[src/rtl/pipelined_addsub.sv]
`default_nettype none
// ============================================================================
// Module   : pipelined_addsub
// Brief    : Digit-serial pipelined adder/subtractor with valid/ready flow.
// Revision : 1.0
// ============================================================================
module pipelined_addsub #(
    parameter int WIDTH = 16,
    parameter int DIGIT = 4
) (
    input  logic             clk,
    input  logic             rst,
    input  logic             in_valid,
    output logic             in_ready,
    input  logic [WIDTH-1:0] a,
    input  logic [WIDTH-1:0] b,
    input  logic             cin,
    input  logic             sub,
    output logic             out_valid,
    input  logic             out_ready,
    output logic [WIDTH-1:0] s,
    output logic             c,
    output logic             ovf
);
    localparam int STAGES = WIDTH / DIGIT;

    if (WIDTH < 2 || DIGIT < 1 || (WIDTH % DIGIT) != 0) begin : g_param_check
        $error("pipelined_addsub: WIDTH must be >= 2 and a multiple of DIGIT");
    end

    logic [WIDTH-1:0]  w_b_eff;
    logic              w_c_eff;
    logic [STAGES-1:0] r_valid;
    logic [STAGES-1:0] w_vin;
    logic [STAGES:0]   w_open;

    assign w_b_eff = b ^ {WIDTH{sub}};
    assign w_c_eff = cin ^ sub;

    // w_open[k]: stage k may capture this cycle (empty or draining downstream)
    always_comb begin
        w_open[STAGES] = out_ready;
        for (int k = STAGES - 1; k >= 0; k--) begin
            w_open[k] = ~r_valid[k] | w_open[k+1];
        end
    end

    always_comb begin
        w_vin[0] = in_valid;
        for (int k = 1; k < STAGES; k++) begin
            w_vin[k] = r_valid[k-1];
        end
    end

    always_ff @(posedge clk or negedge rst) begin
        if (!rst) begin
            r_valid <= '0;
        end else begin
            r_valid <= (w_open[STAGES-1:0] & w_vin) | (~w_open[STAGES-1:0] & r_valid);
        end
    end

    assign in_ready  = rst & w_open[0];
    assign out_valid = r_valid[STAGES-1];

    // Non-final stages: resolved low sum bits grow, unresolved operand bits shrink.
    for (genvar k = 0; k < STAGES - 1; k++) begin : g_stage
        localparam int LO_BITS = (k + 1) * DIGIT;

        logic [LO_BITS-1:0]             r_sum;
        logic [WIDTH-LO_BITS-1:0]       r_a;
        logic [WIDTH-LO_BITS-1:0]       r_b;
        logic                           r_cy;
        logic [WIDTH-LO_BITS+DIGIT-1:0] w_a_in;
        logic [WIDTH-LO_BITS+DIGIT-1:0] w_b_in;
        logic                           w_c_in;
        logic [LO_BITS-1:0]             w_sum_next;
        logic [DIGIT:0]                 w_dig;

        assign w_dig = {1'b0, w_a_in[DIGIT-1:0]} + {1'b0, w_b_in[DIGIT-1:0]}
                     + {{DIGIT{1'b0}}, w_c_in};

        if (k == 0) begin : g_src
            assign w_a_in     = a;
            assign w_b_in     = w_b_eff;
            assign w_c_in     = w_c_eff;
            assign w_sum_next = w_dig[DIGIT-1:0];
        end else begin : g_src
            assign w_a_in     = g_stage[k-1].r_a;
            assign w_b_in     = g_stage[k-1].r_b;
            assign w_c_in     = g_stage[k-1].r_cy;
            assign w_sum_next = {w_dig[DIGIT-1:0], g_stage[k-1].r_sum};
        end

        always_ff @(posedge clk or negedge rst) begin
            if (!rst) begin
                r_sum <= '0;
                r_a   <= '0;
                r_b   <= '0;
                r_cy  <= 1'b0;
            end else if (w_open[k] && w_vin[k]) begin
                r_sum <= w_sum_next;
                r_a   <= w_a_in[WIDTH-LO_BITS+DIGIT-1:DIGIT];
                r_b   <= w_b_in[WIDTH-LO_BITS+DIGIT-1:DIGIT];
                r_cy  <= w_dig[DIGIT];
            end
        end
    end

    logic [DIGIT-1:0] w_a_last;
    logic [DIGIT-1:0] w_b_last;
    logic             w_c_last;
    logic [DIGIT:0]   w_dig_last;
    logic [WIDTH-1:0] w_s_next;
    logic             w_ovf_next;
    logic [WIDTH-1:0] r_s;
    logic             r_c;
    logic             r_ovf;

    if (STAGES == 1) begin : g_last_src
        assign w_a_last = a;
        assign w_b_last = w_b_eff;
        assign w_c_last = w_c_eff;
        assign w_s_next = w_dig_last[DIGIT-1:0];
    end else begin : g_last_src
        assign w_a_last = g_stage[STAGES-2].r_a;
        assign w_b_last = g_stage[STAGES-2].r_b;
        assign w_c_last = g_stage[STAGES-2].r_cy;
        assign w_s_next = {w_dig_last[DIGIT-1:0], g_stage[STAGES-2].r_sum};
    end

    assign w_dig_last = {1'b0, w_a_last} + {1'b0, w_b_last} + {{DIGIT{1'b0}}, w_c_last};
    // Carry into the MSB is recovered as a ^ b ^ sum at that bit position.
    assign w_ovf_next = w_a_last[DIGIT-1] ^ w_b_last[DIGIT-1]
                      ^ w_dig_last[DIGIT-1] ^ w_dig_last[DIGIT];

    always_ff @(posedge clk or negedge rst) begin
        if (!rst) begin
            r_s   <= '0;
            r_c   <= 1'b0;
            r_ovf <= 1'b0;
        end else if (w_open[STAGES-1] && w_vin[STAGES-1]) begin
            r_s   <= w_s_next;
            r_c   <= w_dig_last[DIGIT];
            r_ovf <= w_ovf_next;
        end
    end

    assign s   = r_s;
    assign c   = r_c;
    assign ovf = r_ovf;

endmodule
`default_nettype wire
[config.mk]
export PLATFORM = asap7
export DESIGN_NAME = pipelined_addsub
export DESIGN_NICKNAME = d
export VERILOG_FILES = /design/src/rtl/pipelined_addsub.sv
export SDC_FILE = /design/constraint.sdc
export NUM_CORES = 1
export LEC_CHECK = 0
export ABC_AREA = 1
export CAP_MARGIN = 5
export CORE_MARGIN = 1
export CORE_UTILIZATION = 40
export CORNER = BC
export CTS_BUF_LIST = BUFx16f_ASAP7_75t_R
export DETAILED_ROUTE_END_ITERATION = 10
export DONT_BUFFER_PORTS = 1
export PLACE_DENSITY = 0.66
export SLEW_MARGIN = 30
export SYNTH_ARGS = -nofsm -noshare
export SYNTH_HDL_FRONTEND = slang
export SYNTH_SLANG_ARGS = --single-unit
[constraint.sdc]
# times in ps, capacitances in fF
create_clock -name clk -period 460 [get_ports clk]
set_input_delay 23 -clock clk [delete_from_list [all_inputs] [get_ports clk]]
set_output_delay 23 -clock clk [all_outputs]
set_load 1 [all_outputs]
==> impl_metrics.toml, run 1 <==
[clock_network]
htree_levels = 3
clk_pin_slew_ps = 11
clk_latency_ps = 38
cts_root_buffer = "BUFx16f"
ctsLongestPathBuffers = 2
cts_setup_buffers = 0
numCtsBuffers = 9
cts_tree = "done"
numClockSinks = 97
cts_hold_buf = 54

[setup_path]
crit_path_max_fanout = 58
crit_arrival_ps = 261
crit_slowest_cell = "BUFx3"
crit_path_max_incr_delay_ps = 62
path_class = "reg2reg"
critPathCaptureType = "register"
r2r-end = "g_stage[0].r_a[2]"
crit_path_end = "g_stage[0].r_a[2]"
critPathBufInv = 2
crit_start = "r_valid[2]"
worst-path-stages = 6
path_cells = "OR4x1 -> OAI21x1 -> BUFx3 -> NOR2x1 -> BUFx2 -> NOR2x1"
r2r_cells = 6
rrSetupSlack_ps = 221
worst_setup_path_start_kind = "register"
r2r_start = "r_valid[2]"
cpMostUsedCell = "NOR2x1"
critPathTopFamily = "buffers and inverters"
worstPathRequired_ps = 483

[placed_design]
hpwl_um = 707.8
portBuffers = 0
placed_cells = 648
routabilityCongestion = 0.5128

[finish]
final_nets = 667
syn2layout_area_growth_pct = 18.86
antenna_cells = 0
drive_gt1_frac = 0.1865
finalNonFillerCells = 718

[synth]
yosys.area.top_type = "DFFASRHQNx1"
ys_seq_elements = 97
yosys.area.top_type_share = 0.5278
synth_area_per_cell_um2 = 0.1476
yosys-top-cells-area = "DFFASRHQNx1 53%, NOR2x1 7.7%, AO21x1 7.5%"
yosysWarnings = 1
syn_area_um2 = 69.66
synth_cells = 472
ys_seq_area_frac = 0.5278
ys_types = 23

[sta]
worst_pin_slew_ps = 219.5
rsz0062_at_grt = "false"
post-route-period-util = 0.5192
setup_tns_ps = 0
relSlewSlack = 0.3140
clock_skew_ps = 3.810
final-hold-violation-count = 4
finalSetupViolCount = 0
timing.final.crit_period_ps = 238.8
slew_viol_final = 0
whs_ps = -0.9185
fmax_mhz = 4187

[detailed_routing]
num_vias = 3884
firstDrtPassIters = 3
post_drt_wl_per_cell_um = 1.380
viasPerCell = 5.409
drt_iter0_drc = 134
final_antenna_net_count = 0
drcViolationCount = 0
wl_um = 991

[global_routing]
grt_pass1_wl_mm = 1.721
grt.overflow.total = 0
track_usage = 0.05679
grt_pass1_vias = 3830
grt_max_degree = 98

[outcome]
outcome = "finished with violations"
violations = "hold timing"

[power_and_ir_drop]
ir_drop_v = 0.003823
p_leak_nw = 36.57
power_density_nw_per_um2 = 14200

[min_path]
hp-class = "in2async"

[die]
coreArea_um2 = 170.1
dieHeight_um = 15.20
ios = 58
rows = 48
die-area_um2 = 230.9
fp.dieW_um = 15.20
initial_utilization = 0.4096

[flow_run]
cap_violations = 0
[state kept, by name (all words and copies together), names as in the netlist]
| signal | count |
|---|---|
| c | 1 |
| g_stage.r_a | 24 |
| g_stage.r_b | 24 |
| g_stage.r_cy | 3 |
| g_stage.r_sum | 24 |
| ovf | 1 |
| r_valid | 4 |
| s | 16 |
[Yosys cell counts]
cell type,count
OAI21x1,31
FAx1,12
AND2x2,10
INVx1,102
MAJx2,3
AND3x1,1
BUFx2,14
OA22x2,1
BUFx4f,2
OAI22x1,1
OA21x2,1
TIEHIx1,1
OR2x2,2
NAND2x1,34
DFFASRHQNx1,97
NOR2x1,61
OR4x1,1
XOR2x2,9
AOI21x1,7
AO21x1,60
AOI22x1,1
XNOR2x2,17
BUFx3,4
[layer usage]
metal	routed length, um	share of wire	track usage	up-vias
M7	0	0	0	-
M6	0	0	0	0
M5	30	0.030	0.01805	0
M4	65	0.066	0.01924	28
M3	465	0.47	0.1083	149
M2	430	0.43	0.1339	2131
M1	-	-	-	1576
[power by group]
group          switching, mW  internal (mW)  total (mW)  leakage [nW]
combinational          0.195          0.183       0.378          22.2
sequential            0.0665          0.423       0.489          11.1
clock                  0.125          0.184       0.308          3.23
total                  0.386          0.790        1.18          36.6
[worst min-delay path by stage]
| stage | to | slack, ps | depth (start not counted) |
|---|---|---|---|
| finish | g_stage[0].r_a[7] | -0.9 | 2 |
| global route | r_valid[3] | 4 | 3 |
| detailed placement | g_stage[2].r_sum[8] | 14 | 0 |
| global placement | g_stage[1].r_b[4] | 14 | 0 |
| floorplan | c | 6 | 0 |
| CTS | r_valid[3] | 4 | 3 |
[placed cells by master (no fill, tap or decap), types with 4 or more instances in the layout]
cell type,Yosys,final
BUFx3,4,4
INVx1,102,103
XNOR2x2,17,17
DFFASRHQNx1,97,97
BUFx16f,0,9
XOR2x2,9,9
AOI21x1,7,7
NOR2x1,61,61
INVx2,0,4
TIEHIx1,1,97
FAx1,12,12
BUFx2,14,53
AND2x2,10,10
OAI21x1,31,31
NAND2x1,34,34
AO21x1,60,60
[stage by stage]
stage | instance area [um2] | setup slack, ps | power (mW) | utilization
after global routing | 82.80 | 212.7 | 1.221 | 0.4869
after CTS | 82.80 | 224.3 | 1.186 | 0.4869
after floorplan | 73.86 | 215.7 | 0.8282 | -
after detailed placement | 75.41 | 234.5 | 0.8582 | 0.4434
final | 82.80 | 221.2 | 1.176 | 0.4869
after global placement | 75.41 | 239.6 | 0.8527 | 0.4434
[kinds of logic after synthesis]
family | Yosys count | share of synthesized area
AOI/OAI and AO/OA | 102 | 0.1467
other | 1 | 0.0006279
and+or+nand+nor | 109 | 0.1371
DFF | 97 | 0.5278
adders and majority gates | 15 | 0.04081
xor gates and xnor gates | 26 | 0.05986
buffers and inverters | 122 | 0.08707
[area by class of cell]
type	instances	area, um2
clock buffer	9	2.887
clock inverter	7	0.4666
fill	896	87.26
inverter	102	4.461
multi-input combinational	252	26.78
sequential	97	36.77
tap	96	2.799
tie	97	4.243
timing repair buffer	58	4.389
(Power assumes the default switching activity.)
==> run 2: changes to the inputs <==
--- a/config.mk
+++ b/config.mk
@@ -5,7 +5,7 @@
 export SDC_FILE = /design/constraint.sdc
 export NUM_CORES = 1
 export LEC_CHECK = 0
-export ABC_AREA = 1
+export ABC_AREA = 0
 export CAP_MARGIN = 5
 export CORE_MARGIN = 1
 export CORE_UTILIZATION = 40
==> constraint.sdc (replaced) <==
# times in ps, capacitances in fF
create_clock -name clk -period 250 [get_ports clk]
set_input_delay 12.5 -clock clk [delete_from_list [all_inputs] [get_ports clk]]
set_output_delay 12.5 -clock clk [all_outputs]
set_load 1 [all_outputs]
==> run 2 against run 1 <==
The flow now finishes without violations. Clock power is 86% higher. Global-route usage up 0.64 points. Final cell count fell by 5.6%. Largest cell class unchanged. Via count rose by 3.6%. Count of clock-buffer cells in the layout unchanged. Maximum frequency is 4.6% higher. Largest power group unchanged. Sequential power up 98%. Critical path depth decreased by 1. Power rose by 88%. Highest routed layer unchanged. Register-to-register slack got worse by 200 ps. Non-clock buffer count grew 18. First-iteration DRC count is 36% lower.
==> impl_metrics.toml, run 2 <==
[setup_path]
path_class = "reg2reg"
path_cells = "OR4x1 -> OA21x2 -> AND2x2 -> BUFx2 -> AO21x1"
critPathCaptureType = "register"
crit_arrival_ps = 263
crit_path_max_incr_delay_ps = 58
crit_path_max_fanout = 33
worstPathRequired_ps = 284
crit_slowest_cell = "OA21x2"
worst_setup_path_start_kind = "register"

[detailed_routing]
firstDrtPassIters = 2
drcViolationCount = 0
num_vias = 4023
final_antenna_net_count = 0
post_drt_wl_per_cell_um = 1.597
viasPerCell = 5.934
wl_mm = 1.083
drt_iter0_drc = 86

[synth]
ys_seq_area_frac = 0.5341
ys_types = 23
ys_seq_elements = 97
synth_area_per_cell_um2 = 0.1647
syn_area_um2 = 68.85
yosysWarnings = 1
yosys.area.top_type_share = 0.5341
synth.most_common_cell = "DFFASRHQNx1"
synth_common_cells = "97 x DFFASRHQNx1, 50 x AOI21x1, 43 x INVx1, 34 x AND3x1, 28 x NAND2x1"
async_flop_share = 1.000
synth_cells = 418
synthFlopType = "DFFASRHQNx1"
yosys.area.top_type = "DFFASRHQNx1"
yosys-top-cells-area = "DFFASRHQNx1 53%, AOI21x1 8.5%, AND3x1 4.3%"

[clock_network]
cts_root_buffer = "BUFx16f"
cts_setup_buffers = 0
cts_hold_buf = 68
clk_latency_ps = 39
numCtsBuffers = 9
cts_tree = "done"
ctsLongestPathBuffers = 2
numClockSinks = 97
htree_levels = 3
clk_pin_slew_ps = 11

[finish]
post-route-util = 0.4895
regArea_um2 = 36.77
largest_registers = "g_stage.r_a (24), g_stage.r_b (24), g_stage.r_sum (24)"
drive_gt1_frac = 0.3024
syn2layout_area_growth_pct = 20.41
num-fill-cells = 847
antenna_cells = 0
finalNonFillerCells = 678
mostFrequentLayoutCells = "97 x DFFASRHQNx1, 97 x TIEHIx1, 67 x BUFx2, 50 x AOI21x1, 43 x INVx1"
final_nets = 627
multi_input_area_um2 = 27.96

[sta]
final-hold-violation-count = 0
setup_ws_ps = 21.62
worst_pin_slew_ps = 155.2
relSlewSlack = 0.5150
finalSetupViolCount = 0
rsz0062_at_grt = "false"
post-route-period-util = 0.9135
clock_skew_ps = 3.970
slew_viol_final = 0
timing.final.crit_period_ps = 228.4
fmax_mhz = 4379
setup_tns_ps = 0

[global_routing]
track_usage = 0.06323
grt_max_degree = 90
grt.overflow.total = 0
grt_pass1_vias = 3911
grt_pass1_wl_mm = 1.850

[die]
die-area_um2 = 228.6
ios = 58
coreArea_um2 = 169.4
rows = 48
dieHeight_um = 15.12
fp.dieW_um = 15.12
initial_utilization = 0.4065

[min_path]
hp-class = "in2reg"

[placed_design]
place_ws_ps = 33.44
routabilityCongestion = 0.5531
portBuffers = 0
placed_cells = 594
hpwl_um = 767.8

[power_and_ir_drop]
power_density_nw_per_um2 = 26600
p_leak_nw = 40.93
ir_drop_v = 0.006156
power.total_mw = 2.206

[outcome]
outcome = "finished, final reports clean"

[flow_run]
cap_violations = 0
## run 2: cell type report
cell class	instances	area share
inverter	43	0.02269
timing repair buffer	76	0.07088
multi-input combinational	253	0.3373
tap	96	0.03377
sequential	97	0.4435
clock inverter	7	0.005804
tie	97	0.05118
clock buffer	9	0.03482
## run 2: routing by layer
| layer | part of all wire | wire length, um | up-vias | global-route usage |
|---|---|---|---|---|
| M1 | - | - | 1535 | - |
| M4 | 0.078 | 85 | 32 | 0.02391 |
| M6 | 0 | 0 | 0 | 0 |
| M7 | 0 | 0 | - | 0 |
| M5 | 0.033 | 36 | 0 | 0.02381 |
| M3 | 0.47 | 504 | 161 | 0.1141 |
| M2 | 0.42 | 457 | 2295 | 0.1512 |
## run 2: cell families (layout without fill, tap and decap cells)
| kind of cell | after synthesis | in the layout | share of synthesized area |
|---|---|---|---|
| fa+ha+maj | 19 | 19 | 0.04892 |
| buf+inv | 67 | 135 | 0.05909 |
| compound gates | 105 | 105 | 0.1622 |
| simple gates | 103 | 103 | 0.1345 |
| flops | 97 | 97 | 0.5341 |
| other cells | 1 | 97 | 0.0006353 |
| xor+xnor | 26 | 26 | 0.06057 |
## run 2: final timing paths
check                                    start             endpoint  slack, ps  cells past startpoint
max                                 r_valid[1]    g_stage[0].r_a[0]         22                      5
min                                        sub    g_stage[0].r_b[1]          4                      4
max reg2reg                         r_valid[1]    g_stage[0].r_a[0]         22                      5
min reg2reg                g_stage[2].r_sum[3]  g_stage[2].r_sum[3]         39                      1
max in group asynchronous                  rst                s[14]        195                      3
min in group asynchronous                  rst    g_stage[0].r_a[5]          6                      3
## run 2: where the power goes
| part | switching, mW | internal [mW] |
|---|---|---|
| registers | 0.147 | 0.823 |
| clock network | 0.236 | 0.338 |
| logic | 0.315 | 0.347 |
## run 2: per-stage QoR
step | hold slack, ps | instance area [um2]
4_1_cts | 0.8234 | 82.90
5_1_grt | 1.977 | 82.90
6_report | 3.733 | 82.90
3_5_place_dp | 3.717 | 74.47
3_3_place_gp | 3.529 | 74.47
2_1_floorplan | -4.404 | 73.05
## run 2: critical path, delay by kind of cell (launching register included)
family | cells | cell delay [ps]
buffers and inverters | 1 | 13
flip-flops | 1 | 53
AO/OA/AOI/OAI | 2 | 73
AND/OR/NAND/NOR | 2 | 76
==> run 3: changes to the inputs <==
--- a/config.mk
+++ b/config.mk
@@ -5,7 +5,7 @@
 export SDC_FILE = /design/constraint.sdc
 export NUM_CORES = 1
 export LEC_CHECK = 0
-export ABC_AREA = 0
+export ABC_AREA = 1
 export CAP_MARGIN = 5
 export CORE_MARGIN = 1
 export CORE_UTILIZATION = 40
@@ -14,6 +14,7 @@
 export DETAILED_ROUTE_END_ITERATION = 10
 export DONT_BUFFER_PORTS = 1
 export PLACE_DENSITY = 0.66
+export SKIP_LAST_GASP = 1
 export SLEW_MARGIN = 30
 export SYNTH_ARGS = -nofsm -noshare
 export SYNTH_HDL_FRONTEND = slang
==> run 3 against run 2 <==
Setup slack improved by 18 ps. Hold slack got worse by 1.2 ps. Die area increased by 1.0%. Clock power increased by 1%. Critical path type unchanged. Largest cell class unchanged. Highest routed layer unchanged.
==> impl_metrics.toml, run 3 (same netlist as run 1, synthesis figures left out) <==
[power_and_ir_drop]
power.total_mw = 2.217
ir_drop_v = 0.007149
power_density_nw_per_um2 = 25790
p_leak_nw = 38.62

[die]
initial_utilization = 0.4096
dieHeight_um = 15.20
coreArea_um2 = 170.1
die-area_um2 = 230.9
ios = 58
fp.dieW_um = 15.20
rows = 48

[sta]
slew_viol_final = 0
post-route-period-util = 0.8409
worst_pin_slew_ps = 163.1
relSlewSlack = 0.4903
finalSetupViolCount = 0
setup_ws_ps = 39.78
clock_skew_ps = 4.083
fmax_mhz = 4757
timing.final.crit_period_ps = 210.2
rsz0062_at_grt = "false"
final-hold-violation-count = 0
whs_ps = 2.537
setup_tns_ps = 0

[global_routing]
grt_max_degree = 94
grt_pass1_wl_mm = 1.827
grt_pass1_vias = 4087
track_usage = 0.06091
grt.overflow.total = 0

[flow_run]
cap_violations = 0

[detailed_routing]
drcViolationCount = 0
final_antenna_net_count = 0
wl_mm = 1.054
firstDrtPassIters = 3
num_vias = 4090
post_drt_wl_per_cell_um = 1.392
viasPerCell = 5.403
drt_iter0_drc = 98

[clock_network]
cts_root_buffer = "BUFx16f"
ctsLongestPathBuffers = 2
numClockSinks = 97
clk_pin_slew_ps = 10
htree_levels = 3
numCtsBuffers = 9
clk_latency_ps = 39
cts_tree = "done"

[placed_design]
placed_cells = 655
portBuffers = 0
place_ws_ps = 41.95
routabilityCongestion = 0.5162
hpwl_um = 739.6

[setup_path]
critPathCaptureType = "register"
crit_path_max_fanout = 3
path_class = "reg2reg"
worstPathRequired_ps = 272
crit_arrival_ps = 233
crit_slowest_cell = "DFFASRHQNx1"
worst_setup_path_start_kind = "register"
crit_path_max_incr_delay_ps = 44
path_cells = "INVx1 -> FAx1 -> OAI22x1 -> OAI21x1 -> INVx1 -> FAx1 -> XNOR2x2 -> OAI21x1"

[finish]
final_nets = 706
drive_gt1_frac = 0.2360
mostFrequentLayoutCells = "102 x INVx1, 97 x DFFASRHQNx1, 97 x TIEHIx1, 85 x BUFx2, 61 x NOR2x1"
syn2layout_area_growth_pct = 23.38
layout_commonest_cell = "INVx1"
finalNonFillerCells = 757
antenna_cells = 0
largest_registers = "g_stage.r_a (24), g_stage.r_b (24), g_stage.r_sum (24)"

[min_path]
hp-class = "in2reg"

[outcome]
outcome = "finished, final reports clean"
run 3: cell count changes in the layout (fill, tap and decap cells not counted), sizes merged, moves of 10 or more:
| cell | change |
|---|---|
| AND3 | -33 |
| OAI21 | +28 |
| NOR2 | +45 |
| INV | +59 |
| AO21 | +36 |
| AOI21 | -43 |
| AND2 | -10 |
| BUF | +21 |
| OA21 | -26 |
run 3: worst max-delay path: cells and delay by family, from the launching register on:
kind,cells,cell delay (ps)
compound gates,3,40
xor+xnor,1,31
fa+ha+maj,2,59
buf+inv,2,22
flops,1,44
run 3: where the power goes:
part	internal, mW	total [mW]	switching (mW)
Combinational	0.362	0.733	0.371
Clock	0.342	0.582	0.240
Sequential	0.778	0.902	0.124
run 3: what timing repair did:
action                     4_1_cts  5_1_grt
hold endpoints to repair       129        0
hold buffers                    86        0
setup buffers                    0        0
setup endpoints to repair        0        0
run 3: worst paths after layout:
kind | start | end | slack, ps | cells after the start
setup / recovery | g_stage[2].r_cy | ovf | 40 | 8
hold / removal | a[2] | g_stage[0].r_sum[2] | 3 | 3
setup reg to reg | g_stage[2].r_cy | ovf | 40 | 8
hold reg to reg | g_stage[1].r_b[5] | g_stage[2].r_b[1] | 40 | 1
max in group asynchronous | rst | g_stage[2].r_a[3] | 189 | 3
min in group asynchronous | rst | g_stage[0].r_a[10] | 5 | 3
run 3: metal layers:
layer | wire length [um] | vias up | global-route usage
M4 | 57 | 32 | 0.01426
M2 | 446 | 2264 | 0.1369
M5 | 37 | 0 | 0.02431
M1 | - | 1654 | -
M3 | 513 | 140 | 0.1230
M7 | 0 | - | 0
M6 | 0 | 0 | 0
run 3: area by class of cell:
| cell class | count | area [um2] |
|---|---|---|
| Multi-Input combinational cell | 252 | 26.78 |
| Clock buffer | 9 | 2.887 |
| Tie cell | 97 | 4.243 |
| Tap cell | 96 | 2.799 |
| Clock inverter | 7 | 0.5540 |
| Timing Repair Buffer | 97 | 7.450 |
| Inverter | 102 | 4.461 |
| Sequential cell | 97 | 36.77 |
| Fill cell | 867 | 84.11 |
run 3: stage by stage:
step                instance area, um2    util
floorplan                        73.86       -
global placement                 76.14  0.4477
detailed placement               76.14  0.4477
CTS                              85.95  0.5054
global route                     85.95  0.5054
finish                           85.95  0.5054
